### src/rtl/oscope_decimator.sv
// oscope_decimator
//   Reduces the raw ADC stream by a factor N = 2^min(rate,MAX_LOG2). Each
//   window of N valid samples becomes one signed DW-bit sample. The window is
//   reduced by one of four modes: first sample, mean, maximum or minimum.
//   The result is presented on dout together with a one-cycle en strobe.
//
// Ports
//   clk      system clock, rising edge
//   rst      asynchronous active-high reset
//   adc_d    signed ADC sample
//   adc_vld  adc_d valid this cycle
//   rate     log2 decimation factor; values above MAX_LOG2 clamp
//   mode     0 first, 1 mean, 2 max, 3 min
//   sync     synchronous window restart; also clears ovr
//   dout     decimated sample, held between strobes
//   en       one-cycle strobe marking a new dout
//   ovr      sticky flag: a valid sample arrived in the first cycle after reset
module oscope_decimator #(
    parameter int MAX_LOG2 = 10,
    parameter int DW       = 8
) (
    input  logic          clk,
    input  logic          rst,
    input  logic [DW-1:0] adc_d,
    input  logic          adc_vld,
    input  logic [3:0]    rate,
    input  logic [1:0]    mode,
    input  logic          sync,
    output logic [DW-1:0] dout,
    output logic          en,
    output logic          ovr
);
    localparam int AW = DW + MAX_LOG2;   // accumulator width; a full window cannot overflow it
    localparam int CW = MAX_LOG2 + 1;    // counter must be able to reach 2^MAX_LOG2

    typedef enum logic {IDLE, ACC} state_t;

    state_t               state;
    logic [CW-1:0]        cnt;
    logic signed [AW-1:0] acc;
    logic [3:0]           rate_q;
    logic [1:0]           mode_q;
    logic                 first;   // high in the first cycle after reset release

    logic [3:0]           rate_clamp;
    logic [3:0]           cur_rate;
    logic [1:0]           cur_mode;
    logic signed [AW-1:0] sample_ext;
    logic signed [AW-1:0] acc_nxt;
    logic [CW-1:0]        cnt_nxt;
    logic [CW-1:0]        n_target;
    logic                 closing;
    logic [DW-1:0]        avg;
    logic [DW-1:0]        result;
    logic                 idle;

    assign idle       = (state == IDLE);
    assign rate_clamp = (rate > 4'(MAX_LOG2)) ? 4'(MAX_LOG2) : rate;
    // The first sample of a window uses the live rate/mode, which are latched with it
    assign cur_rate   = idle ? rate_clamp : rate_q;
    assign cur_mode   = idle ? mode : mode_q;
    assign sample_ext = {{MAX_LOG2{adc_d[DW-1]}}, adc_d};
    assign cnt_nxt    = idle ? CW'(1) : cnt + CW'(1);
    assign n_target   = CW'(1) << cur_rate;
    assign closing    = adc_vld && (cnt_nxt == n_target);
    // Arithmetic shift floors toward -inf, matching the intended mean rounding
    assign avg        = DW'(acc_nxt >>> cur_rate);

    always_comb begin
        acc_nxt = acc;
        if (idle) begin
            acc_nxt = sample_ext;
        end else begin
            case (mode_q)
                2'd0:    acc_nxt = acc;
                2'd1:    acc_nxt = acc + sample_ext;
                2'd2:    acc_nxt = (sample_ext > acc) ? sample_ext : acc;
                default: acc_nxt = (sample_ext < acc) ? sample_ext : acc;
            endcase
        end
    end

    always_comb begin
        result = acc_nxt[DW-1:0];
        if (cur_mode == 2'd1)
            result = avg;
    end

    always_ff @(posedge clk or posedge rst) begin
        if (rst) begin
            state  <= IDLE;
            cnt    <= '0;
            acc    <= '0;
            rate_q <= '0;
            mode_q <= '0;
            dout   <= '0;
            en     <= 1'b0;
            ovr    <= 1'b0;
            first  <= 1'b1;
        end else begin
            en    <= 1'b0;
            first <= 1'b0;
            if (sync) begin
                // sync wins over a coincident sample, which is discarded
                state <= IDLE;
                cnt   <= '0;
                acc   <= '0;
                ovr   <= 1'b0;
            end else begin
                if (first && adc_vld)
                    ovr <= 1'b1;
                if (adc_vld) begin
                    if (idle) begin
                        rate_q <= rate_clamp;
                        mode_q <= mode;
                    end
                    acc <= acc_nxt;
                    if (closing) begin
                        state <= IDLE;
                        cnt   <= '0;
                        dout  <= result;
                        en    <= 1'b1;
                    end else begin
                        state <= ACC;
                        cnt   <= cnt_nxt;
                    end
                end
            end
        end
    end
endmodule

### config.mk
export PLATFORM = ihp-sg13g2
export DESIGN_NAME = oscope_decimator
export DESIGN_NICKNAME = d
export VERILOG_FILES = /design/src/rtl/oscope_decimator.sv
export SDC_FILE = /design/constraint.sdc
export NUM_CORES = 1
export LEC_CHECK = 0
export BUFFER_PORTS_ARGS = -buffer_cell sg13g2_buf_2
export CORE_MARGIN = 22
export CORE_UTILIZATION = 53
export CTS_CLUSTER_DIAMETER = 200
export DETAILED_ROUTE_END_ITERATION = 6
export GPL_TIMING_DRIVEN = 0
export PLACE_DENSITY = 0.76
export SLEW_MARGIN = 0
export SYNTH_ARGS = -nofsm -noshare
export SYNTH_HDL_FRONTEND = slang
export SYNTH_SLANG_ARGS = --single-unit
### constraint.sdc
create_clock -name clk -period 2.9 [get_ports clk]
set_input_delay 0.145 -clock clk [delete_from_list [all_inputs] [get_ports clk]]
set_output_delay 0.145 -clock clk [all_outputs]
set_load 0.01 [all_outputs]
After elaboration in Yosys (flattened, before gate mapping)

Index checks and enable logic that the tools add are counted.
Widths: inputs -> output; s select.

Output and inout port bits: 10
Logic and storage cells: 50
Bits in registers: 47

Reduce and logical (&&, ||, !) cells: 7
Shift operators: 2
Equal/unequal tests: 4
Magnitude comparators: 3
Bitwise gates (word level): 1
Mux-type cells: 22
$add $sub $neg: 2

Operators with widths:

| cell                  | number |
|---|---|
| $mux 18               | 5 |
| $pmux 18 s3           | 1 |
| $mux 11               | 4 |
| $add 18x8->18         | 1 |
| $gt 8x18->1           | 1 |
| $lt 8x18->1           | 1 |
| $sshr 18x4->8         | 1 |
| $add 11x1->11 const B | 1 |
| $eq 11x11->1          | 1 |
| $shl 1x4->11 const A  | 1 |
| $mux 1                | 8 |
| $mux 4                | 2 |
| $mux 8                | 1 |
| $eq 2x1->1 const B    | 2 |
| $gt 4x4->1 const B    | 1 |
| $reduce_bool 2->1     | 2 |
| $reduce_and 3->1      | 1 |
| $eq 2x2->1 const B    | 1 |
| $logic_and 1x1->1     | 2 |
| $logic_not 2->1       | 1 |
| $mux 2                | 1 |
| $reduce_and 2->1      | 1 |
| $not 1->1             | 1 |

Longest topological paths before layout

Gate-level depths: netlist (run 1).

Depth after elaboration: 9
Mapped depth: 18

Worst setup path before layout (run 1)

Ideal clock, no wire load.

Kind: reg-to-reg
Start point: reg cnt[2]
End point: reg dout[6]
Cell stages (with the launch flop): 19
Library setup time: 0.125 ns
Arrival: 2.094 ns
Path slack: 0.681 ns
Path through: dfrbpq_1 > buf_4 > and4_1 > buf_4 > and4_1 > buf_4 > and3_2 > buf_2 > mux2_1 > xor2_1 > nor4_1 > nand3_1 > buf_4 > inv_2 > buf_8 > nand3_1 > nand2b_1 > nor4_2 > a21oi_1

Longest elaborated chain between the ends: 5

Ends and longest elaborated chain:

| what                       | RTL line | RTL |
|---|---|---|
| from (decl)                | 39       | `logic [CW-1:0] cnt;` |
| from (signal assigned)     | 125      | `cnt <= cnt_nxt;` |
| $add 11x1->11              | 63       | `assign cnt_nxt = idle ? CW'(1) : cnt + CW'(1);` |
| $mux 11                    | 63       |  |
| $eq 11x11->1               | 65       | `assign closing = adc_vld && (cnt_nxt == n_target);` |
| $logic_and 1x1->1          | 65       |  |
| $reduce_and 3->1 (no line) | n/a      |  |
| to (signal assigned)       | 121      | `dout <= result;` |
| to (decl)                  | 29       | `output logic [DW-1:0] dout,` |

Every way passes these cells.
A chain may end at the register's enable or synchronous reset.

Worst setup path after layout (run 1)

Start point: reg cnt[0]
End point: reg cnt[4]

Longest elaborated chain between the ends: 7

Ends and longest elaborated chain:

| what              | RTL line | RTL |
|---|---|---|
| $add 11x1->11 (*) | 63       |  |
| $mux 11 (*)       | 63       |  |
| $eq 11x11->1      | 65       |  |
| $logic_and 1x1->1 | 65       |  |
| $mux 11 (*)       | 118      | `if (closing) begin` |
| $mux 11 (*)       | 112      | `if (adc_vld) begin` |
| $mux 11 (*)       | 103      | `if (sync) begin` |

Mark *: on every way between the ends. The rest lies on a longest branch, timed or not. The select of a mux whose other input is x is not followed.

==> results of run 1 <==
cell type report:
class	instances	area, sq um	share of cell area, %
clock inverters	1	5.44	0.0481
inverters	37	205	1.81
plain buffers	108	1210	10.7
repair buffers	86	700	6.19
flip-flops and latches	47	2300	20.4
tie cells	1	7.26	0.0642
clock buffers	9	212	1.88
multi-input cells	661	6670	59.0
repair_timing:
action,CTS,global route
setup endpoints to repair,3,8
setup buffers,0,7
cloned,0,0
gates resized for setup,4,7
pin swaps,0,5
worst min-delay path, stage by stage:
cell and delay (ps):
buf_2 70, nand2_1 30, o21ai_1 60
state kept, by name, summed over array words and instances, names as in the netlist:
name,cells
first,1
acc,18
rate_q,4
mode_q,2
ovr,1
en,1
dout,8
state,1
cnt,11
power breakdown:
group	internal [W]	total [W]	switching (W)
Combinational	0.000329	0.000860	0.000530
Clock	0.000229	0.000407	0.000177
Sequential	0.000993	0.00102	0.0000271
Total	0.00155	0.00229	0.000734
stage by stage:
stage	hold WS, ps	utilization [%]	setup slack (ps)
4_1_cts	159	59.0	27.7
2_1_floorplan	241	-	681
5_1_grt	167	59.5	12.0
3_5_place_dp	282	57.8	-181
3_3_place_gp	274	55.5	444
6_report	177	59.5	172
cell usage after synthesis (all sizes together):
cell | number | area, sq um
inv | 37 | 205
or3 | 13 | 165
nand3b | 5 | 63.5
nor2b | 9 | 81.6
nor4 | 14 | 196
a21oi | 59 | 546
nor2 | 90 | 657
a21o | 21 | 267
mux2 | 24 | 435
and4 | 9 | 131
buf | 108 | 1210
nand2 | 76 | 559
or2 | 11 | 99.8
and3 | 12 | 152
nand2b | 27 | 250
or4 | 4 | 58.1
a22oi | 37 | 401
dfrbpq | 47 | 2300
xnor2 | 10 | 145
tiehi | 1 | 7.26
a221oi | 30 | 435
nor3 | 33 | 321
o21ai | 82 | 744
nand3 | 33 | 299
nand4 | 21 | 229
and2 | 34 | 308
xor2 | 7 | 102
worst max path at each step:
stage | end | slack [ps] | cells after the start
2_1_floorplan | dout[6] | 680 | 18
3_3_place_gp | dout[2] | 440 | 17
3_5_place_dp | dout[6] | -180 | 22
4_1_cts | dout[6] | 30 | 22
5_1_grt | dout[6] | 10 | 22
6_report | cnt[4] | 170 | 23
cell families (layout without fill, tap and decap cells):
family          after synthesis  in the layout  synth area share (%)
xor+xnor                     17             17                  2.38
flops                        47             47                  22.2
simple gates                391            391                  34.4
mux                          24             24                  4.20
compound gates              229            229                  23.1
buf+inv                     145            241                  13.6
other cells                   1              1                0.0700
per-layer routing:
layer / wire length [um] / part of all wire [%]
Metal2: 11800 / 42
Metal3: 13000 / 46
Metal4: 3090 / 11
Metal5: 250 / 0.89
==> flow_metrics.tcl, run 1 <==
set metrics [dict create \
    numPortBuffers 19 \
    final_common_cell "buf_1" \
    status "completed" \
    cpLargestDelayFamily "buffers and inverters" \
    taps 0 \
    grt_util_all_layers_pct 11.1 \
    cts-htree-levels 3 \
    crit_top_cell "buf_2" \
    synth.net_count 872 \
    antenna_cells 0 \
    crit_path_max_incr_delay_ps 170 \
    crit_type "flop to flop" \
    dieHeight_um 184 \
    grt.busiest_layer "Metal2" \
    hold_depth 3 \
    finalMaxSlewViolations 0 \
    ff2ff_path_depth 23 \
    cp_num_buf_inv 12 \
    yosysWarnings 1 \
    ios 28 \
    fin_crit_ps 2730 \
    grt_max_degree 9 \
    tritoncts "done" \
    core_sq_um 19000 \
    ys_seq_area_share_pct 22.2 \
    finalInstanceArea_sq_um 11300 \
    postCtsHoldBufs 0 \
    wl_per_cell_um 29.6 \
    area_growth_pct 9.03 \
    cp.required_ps 2950 \
    vias 6817 \
    grt_overflow 0 \
    fin_nets 969 \
    dieArea_sq_um 33800 \
    fmax_mhz 367 \
    postPlaceCellArea_sq_um 11000 \
    gp_congestion 0.591 \
    powerDensity_nw_per_um2 202 \
    grt_pass1_wl_um 43200 \
    max-vdd-ir-drop_v 0.00440 \
    critPathLaunch "cnt[0]" \
    tightestPinTransition_ps 379 \
    holdCritStartpoint "mode[1]" \
    drv_fanout 0 \
    antenna_found_initial 0 \
    grt_pass1_vias 6578 \
    setup_violations 0 \
    leakage_nw 528 \
    grt_use_metal2_pct 25.0 \
    drt_wl_total_um 28100 \
    synth-seq-cells 47 \
    end_kind "flop" \
    clock-sinks 47 \
    netlist_area_sq_um 10400 \
    p_total_w 0.00229 \
    drtPass1Iterations 4 \
    use_metal3_pct 18.7 \
    layout-drive-gt1-share_pct 12.7 \
    hold_end "mode_q[1]" \
    rsz0062_at_grt "no" \
    fin_crit_sh_pct 94.1 \
    stdcell_count 950 \
    drc 0 \
    hold_violations 0 \
    startpoint_type "flop" \
    fin_skew_ps 7.95 \
    worstPathCellList "buf_4 > buf_2 > and4_1 > buf_4 > buf_4 > and4_1 > buf_4 > and3_2 > buf_2 > mux2_1 > xor2_1 > nor4_2 > buf_1 > buf_1 > a21o_1 > buf_2 > or2_1 > buf_1 > buf_2 > buf_2 > nor2_1 > o21ai_1 > o21ai_1" \
    vias_per_cell 7.18 \
    worstHoldPathType "input port to flop" \
    r2r_slack_ps 170 \
    r2r_start "cnt[0]" \
    worstReg2RegEnd "cnt[4]" \
    synth.distinct_cells 39 \
    crit_slowest_cell "dfrbpq_1" \
    drtIter0Drc 561 \
    num_rows 36 \
    nFillCells 1118 \
    maxCapViolCount 0 \
    clk_latency_ps 180 \
    cts.path.max_buffers 2 \
    crit_path_max_fanout 8 \
    initial_core_util_pct 54.6 \
    die_w_um 184 \
    most-common-layout-cells "102 x buf_1, 89 x nor2_1, 82 x o21ai_1" \
    cts_buffers 9 \
    synth_area_per_cell_sq_um 12.1 \
    final.setup.tns_ps 0 \
    gr-usage-metal4_pct 1.58 \
    cts-root-buf "buf_8" \
    clk_pin_slew_worst_paths_ps 30 \
    dp.cells 933 \
    netlist_instances 854 \
    relSlewSlack_pct 84.9 \
    ant_nets 0 \
    dp_hpwl_um 22500 \
    worstPathArrival_ps 2780 \
]
Note: power is estimated with default switching activity, not from simulation.
==> inputs of run 2 (changes only) <==
--- a/config.mk
+++ b/config.mk
@@ -5,7 +5,9 @@
 export SDC_FILE = /design/constraint.sdc
 export NUM_CORES = 1
 export LEC_CHECK = 0
-export BUFFER_PORTS_ARGS = -buffer_cell sg13g2_buf_2
+export ABC_CLOCK_PERIOD_IN_PS = 2900
+export BUFFER_PORTS_ARGS = -buffer_cell sg13g2_buf_1
+export CORE_ASPECT_RATIO = 1.25
 export CORE_MARGIN = 22
 export CORE_UTILIZATION = 53
 export CTS_CLUSTER_DIAMETER = 200
==> flow_metrics.tcl, run 2 (synthesis results as in run 1) <==
set metrics [dict create \
    r2r_start "cnt[0]" \
    crit_type "flop to flop" \
    end_kind "flop" \
    ios 28 \
    vias 6920 \
    layout-drive-gt1-share_pct 10.5 \
    status "completed" \
    final_util_pct 57.9 \
    num_rows 41 \
    p_total_w 0.00227 \
    worstHoldPathType "input port to flop" \
    grt_pass1_vias 6386 \
    most-common-layout-cells "119 x buf_1, 89 x nor2_1, 82 x o21ai_1" \
    dp_hpwl_um 22500 \
    cts-root-buf "buf_8" \
    dieHeight_um 200 \
    numPortBuffers 19 \
    tightestPinTransition_ps 461 \
    grt_util_all_layers_pct 11.1 \
    pre_cts_slack_ps -236 \
    taps 0 \
    maxCapViolCount 0 \
    multiInputGateArea_sq_um 6670 \
    cts.path.max_buffers 2 \
    top_regs "acc x18, cnt x11, dout x8" \
    wl_per_cell_um 29.5 \
    crit_path_max_fanout 8 \
    grt_pass1_wl_um 42800 \
    fin_skew_ps 5.15 \
    cts_buffers 9 \
    dp.cells 933 \
    gp_congestion 0.605 \
    top_register "acc" \
    fin_crit_ps 2870 \
    nFillCells 1172 \
    antenna_cells 0 \
    clock-sinks 47 \
    max-vdd-ir-drop_v 0.00333 \
    setup_violations 0 \
    fmax_mhz 348 \
    leakage_nw 550 \
    clk_latency_ps 180 \
    drc 0 \
    initial_core_util_pct 53.6 \
    final_common_cell "buf_1" \
    core_sq_um 19300 \
    powerDensity_nw_per_um2 202 \
    finalMaxSlewViolations 0 \
    critPathLaunch "cnt[0]" \
    hold_violations 0 \
    grt_overflow 0 \
    holdCritStartpoint "mode[1]" \
    drt_wl_total_um 27900 \
    regArea_sq_um 2300 \
    stdcell_count 945 \
    area_growth_pct 8.08 \
    drv_fanout 0 \
    cts-htree-levels 3 \
    tritoncts "done" \
    grt_max_degree 9 \
    ant_nets 0 \
    clk_pin_slew_worst_paths_ps 30 \
    drtPass1Iterations 5 \
    cp.required_ps 2960 \
    finalWorstSetupSlack_ps 30.2 \
    vias_per_cell 7.32 \
    antenna_found_initial 0 \
    die_w_um 169 \
    fin_nets 964 \
    drtIter0Drc 685 \
    largest_reg_flops 18 \
    startpoint_type "flop" \
    relSlewSlack_pct 81.6 \
    rsz0062_at_grt "yes" \
    dieArea_sq_um 33900 \
    fin_crit_sh_pct 99.0 \
    worstPathArrival_ps 2930 \
]
run 2: cell types whose count changed in the layout (fill, tap and decap cells not counted):
cell   previous run  this run
buf_2            54        36
buf_4            29        25
buf_1           102       119
run 2: critical path, cell delays in order, from the launching register on:
cell and delay, ps:
dfrbpq_1 170, buf_4 80, buf_2 110, and4_1 160, buf_4 100, buf_4 100
and4_1 160, buf_4 100, and3_2 140, buf_2 90, mux2_1 180, xor2_1 120
nor4_2 130, nand3_1 170, buf_4 140, buf_2 120, inv_2 50, buf_8 70
buf_2 110, nand3_1 120, nand2b_1 120, nor4_2 120, a21oi_1 90
run 2: metal layers:
metal   vias to the layer above  track usage (%)  routed length [um]
Metal1                     3208                -                   -
Metal2                     3177             29.2               12800
Metal3                      516             15.0               10700
Metal4                       19             2.46                4310
Metal5                        -                0                 107
run 2: path summary, 6_finish.rpt:
check / endpoint / slack (ps) / depth (start not counted)
max: dout[6] / 30 / 22
min: mode_q[1] / 160 / 3
max reg2reg: dout[6] / 30 / 22
min reg2reg: dout[4] / 280 / 2
max in group asynchronous: cnt[0] / 1890 / 5
min in group asynchronous: dout[7] / 410 / 3
run 2: area by class of cell:
class / instances / area share (%)
buffer: 108 / 10.8
clock inverter: 1 / 0.0486
timing repair buffer: 81 / 5.37
clock buffer: 9 / 1.89
inverter: 37 / 1.83
multi-input combinational: 661 / 59.5
tie: 1 / 0.0648
sequential: 47 / 20.5
run 2: stage by stage:
stage / hold WS [ps] / setup TNS (ps) / cell area [sq um]
2_1_floorplan: 241 / 0 / 10400
5_1_grt: 171 / -130 / 11200
3_3_place_gp: 268 / 0 / 10500
6_report: 165 / 0 / 11200
4_1_cts: 148 / 0 / 11200
3_5_place_dp: 279 / -452 / 10900
run 2: power by group:
part           switching, W  total, W  internal (W)
Clock              0.000176  0.000406      0.000229
Sequential        0.0000278   0.00102      0.000993
Combinational      0.000523  0.000838      0.000315
run 2: repair_timing:
item	CTS	global route
setup endpoints to repair	7	5
pin swaps	1	4
gates resized for setup	5	3
setup buffers	0	2
hold buffers	0	0
==> inputs of run 3 (changes only) <==
--- a/config.mk
+++ b/config.mk
@@ -5,15 +5,14 @@
 export SDC_FILE = /design/constraint.sdc
 export NUM_CORES = 1
 export LEC_CHECK = 0
-export ABC_CLOCK_PERIOD_IN_PS = 2900
 export BUFFER_PORTS_ARGS = -buffer_cell sg13g2_buf_1
 export CORE_ASPECT_RATIO = 1.25
 export CORE_MARGIN = 22
-export CORE_UTILIZATION = 53
+export CORE_UTILIZATION = 30
 export CTS_CLUSTER_DIAMETER = 200
 export DETAILED_ROUTE_END_ITERATION = 6
 export GPL_TIMING_DRIVEN = 0
-export PLACE_DENSITY = 0.76
+export PLACE_DENSITY = 0.5
 export SLEW_MARGIN = 0
 export SYNTH_ARGS = -nofsm -noshare
 export SYNTH_HDL_FRONTEND = slang
==> flow_metrics.tcl, run 3 (synthesis results as in run 1) <==
set metrics [dict create \
    fin_nets 972 \
    tightestPinTransition_ps 505 \
    p_sw_share_pct 33.4 \
    wl_per_cell_um 34.6 \
    cts.path.max_buffers 2 \
    crit_type "flop to flop" \
    clk_pin_slew_worst_paths_ps 40 \
    ant_nets 0 \
    worstPathCellList "buf_4 > buf_4 > and4_1 > buf_4 > buf_4 > and4_1 > buf_4 > and3_2 > mux2_1 > xor2_1 > nor4_2 > nand3_1 > buf_4 > buf_4 > inv_2 > buf_8 > buf_8 > nand3_1 > nand2b_1 > nor4_2 > a21oi_1" \
    end_kind "flop" \
    drtPass1Iterations 5 \
    nFillCells 2354 \
    dp_hpwl_um 26700 \
    worstReg2RegEnd "dout[6]" \
    cp.required_ps 2960 \
    drv_fanout 0 \
    crit_slowest_cell "mux2_1" \
    status "completed" \
    cts_buffers 9 \
    cts-htree-levels 3 \
    grt_pass1_wl_um 48700 \
    clock-sinks 47 \
    worstHoldPathType "input port to flop" \
    numPortBuffers 19 \
    dp.cells 933 \
    num_rows 54 \
    fmax_mhz 365 \
    core_sq_um 33900 \
    grt_overflow 0 \
    area_growth_pct 9.06 \
    hold_slack_ps 149 \
    layout-drive-gt1-share_pct 11.0 \
    vias_per_cell 7.16 \
    worstPathArrival_ps 2800 \
    gp_congestion 0.490 \
    fin_skew_ps 6.45 \
    top_regs "acc x18, cnt x11, dout x8" \
    grt_max_degree 9 \
    antenna_cells 0 \
    final_common_cell "buf_1" \
    crit_path_max_incr_delay_ps 180 \
    pwr-share-seq_pct 44.0 \
    drt-metal2-wl_um 16600 \
    dieArea_sq_um 53000 \
    setup_violations 0 \
    vias 6821 \
    cts-root-buf "buf_8" \
    holdCritStartpoint "mode[1]" \
    drc 0 \
    crit_top_cell "buf_4" \
    combPwrFrac_pct 37.7 \
    ff2ff_path_depth 21 \
    die_w_um 210 \
    clk_latency_ps 180 \
    dr_wl_metal4_um 3360 \
    p_total_w 0.00232 \
    wl_metal3_um 13000 \
    hold_violations 0 \
    fin_crit_sh_pct 94.4 \
    power_frac_clock_pct 18.3 \
    final.setup.tns_ps 0 \
    finalMaxSlewViolations 0 \
    powerDensity_nw_per_um2 205 \
    grt_util_all_layers_pct 8.30 \
    crit_path_max_fanout 8 \
    relSlewSlack_pct 79.9 \
    hold_end "mode_q[1]" \
    startpoint_type "flop" \
    most-common-layout-cells "123 x buf_1, 88 x nor2_1, 82 x o21ai_1" \
    antenna_found_initial 0 \
    taps 0 \
    top_register "acc" \
    leakage_nw 1440 \
    ios 28 \
    power_switching_w 0.000776 \
    rsz0062_at_grt "no" \
    r2r_start "cnt[0]" \
    r2r_slack_ps 160 \
    grt_pass1_vias 6552 \
    largest_reg_flops 18 \
    internal_power_w 0.00154 \
    initial_core_util_pct 30.6 \
    maxCapViolCount 0 \
    drt_wl_total_um 33000 \
    tritoncts "done" \
    fin_crit_ps 2740 \
    max-vdd-ir-drop_v 0.00467 \
    stdcell_count 953 \
    dieHeight_um 252 \
    drtIter0Drc 676 \
    hold_depth 3 \
]
-- run 3: cell count changes in the layout (fill, tap and decap cells not counted) --
| cell | delta |
|---|---|
| buf_1 | +4 |
| nor2_2 | +1 |
| buf_2 | +1 |
| nor2_1 | -1 |
| nor3_2 | +1 |
| buf_4 | +2 |
| nor3_1 | -1 |
| buf_8 | +1 |
-- run 3: worst max path at each step --
stage	from	endpoint	slack [ps]	cells past startpoint
after floorplan	cnt[2]	dout[6]	680	18
after global placement	cnt[2]	dout[2]	260	17
after detailed placement	cnt[0]	dout[6]	-320	22
after CTS	cnt[0]	dout[6]	7	22
after global routing	mode_q[0]	dout[2]	8	15
final	cnt[0]	dout[6]	160	21
-- run 3: final cells by class --
type	count	area, sq um	area share, %
Buffer	107	1200	10.6
Clock buffer	9	212	1.88
Clock inverter	1	5.44	0.0481
Inverter	37	205	1.81
Multi-Input combinational cell	661	6680	59.0
Sequential cell	47	2300	20.4
Tie cell	1	7.26	0.0642
Timing Repair Buffer	90	702	6.21
-- run 3: power by group through the flow --
| stage | Sequential (W) | Clock [W] | Combinational [W] |
|---|---|---|---|
| 4_1_cts | 0.00102 | 0.000431 | 0.000859 |
| 3_3_place_gp | 0.00103 | 0 | 0.000818 |
| 5_1_grt | 0.00103 | 0.000455 | 0.000958 |
| 2_1_floorplan | 0.00104 | 0 | 0.000549 |
| 6_report | 0.00102 | 0.000424 | 0.000875 |
| 3_5_place_dp | 0.00103 | 0 | 0.000852 |
-- run 3: metal layers --
| layer | vias up | GRT usage [%] | part of all wire [%] |
|---|---|---|---|
| Metal1 | 3222 | - | - |
| Metal2 | 3209 | 22.5 | 50 |
| Metal3 | 383 | 11.3 | 40 |
| Metal4 | 7 | 1.07 | 10 |
| Metal5 | - | 0 | 0.11 |
-- run 3: metrics by stage --
stage | instance area [sq um] | setup WS [ps] | utilization (%)
finish | 11300 | 163 | 33.4
floorplan | 10400 | 681 | -
global placement | 10500 | 261 | 31.0
global route | 11300 | 7.65 | 33.4
detailed placement | 10900 | -319 | 32.3
CTS | 11200 | 6.51 | 33.0
-- run 3: what timing repair did --
item	CTS	global route
gates resized for setup	6	12
hold buffers	0	0
pin swaps	1	7
endpoints found under the setup margin	8	11
setup buffers	1	10
-- run 3: critical path, delay by kind of cell (launching register included) --
family                 cells  cell delay (ps)
flip-flops                 1              170
AO/OA/AOI/OAI              1               90
multiplexers               1              180
XOR/XNOR                   1              120
AND/OR/NAND/NOR            8             1160
buffers and inverters     10              890
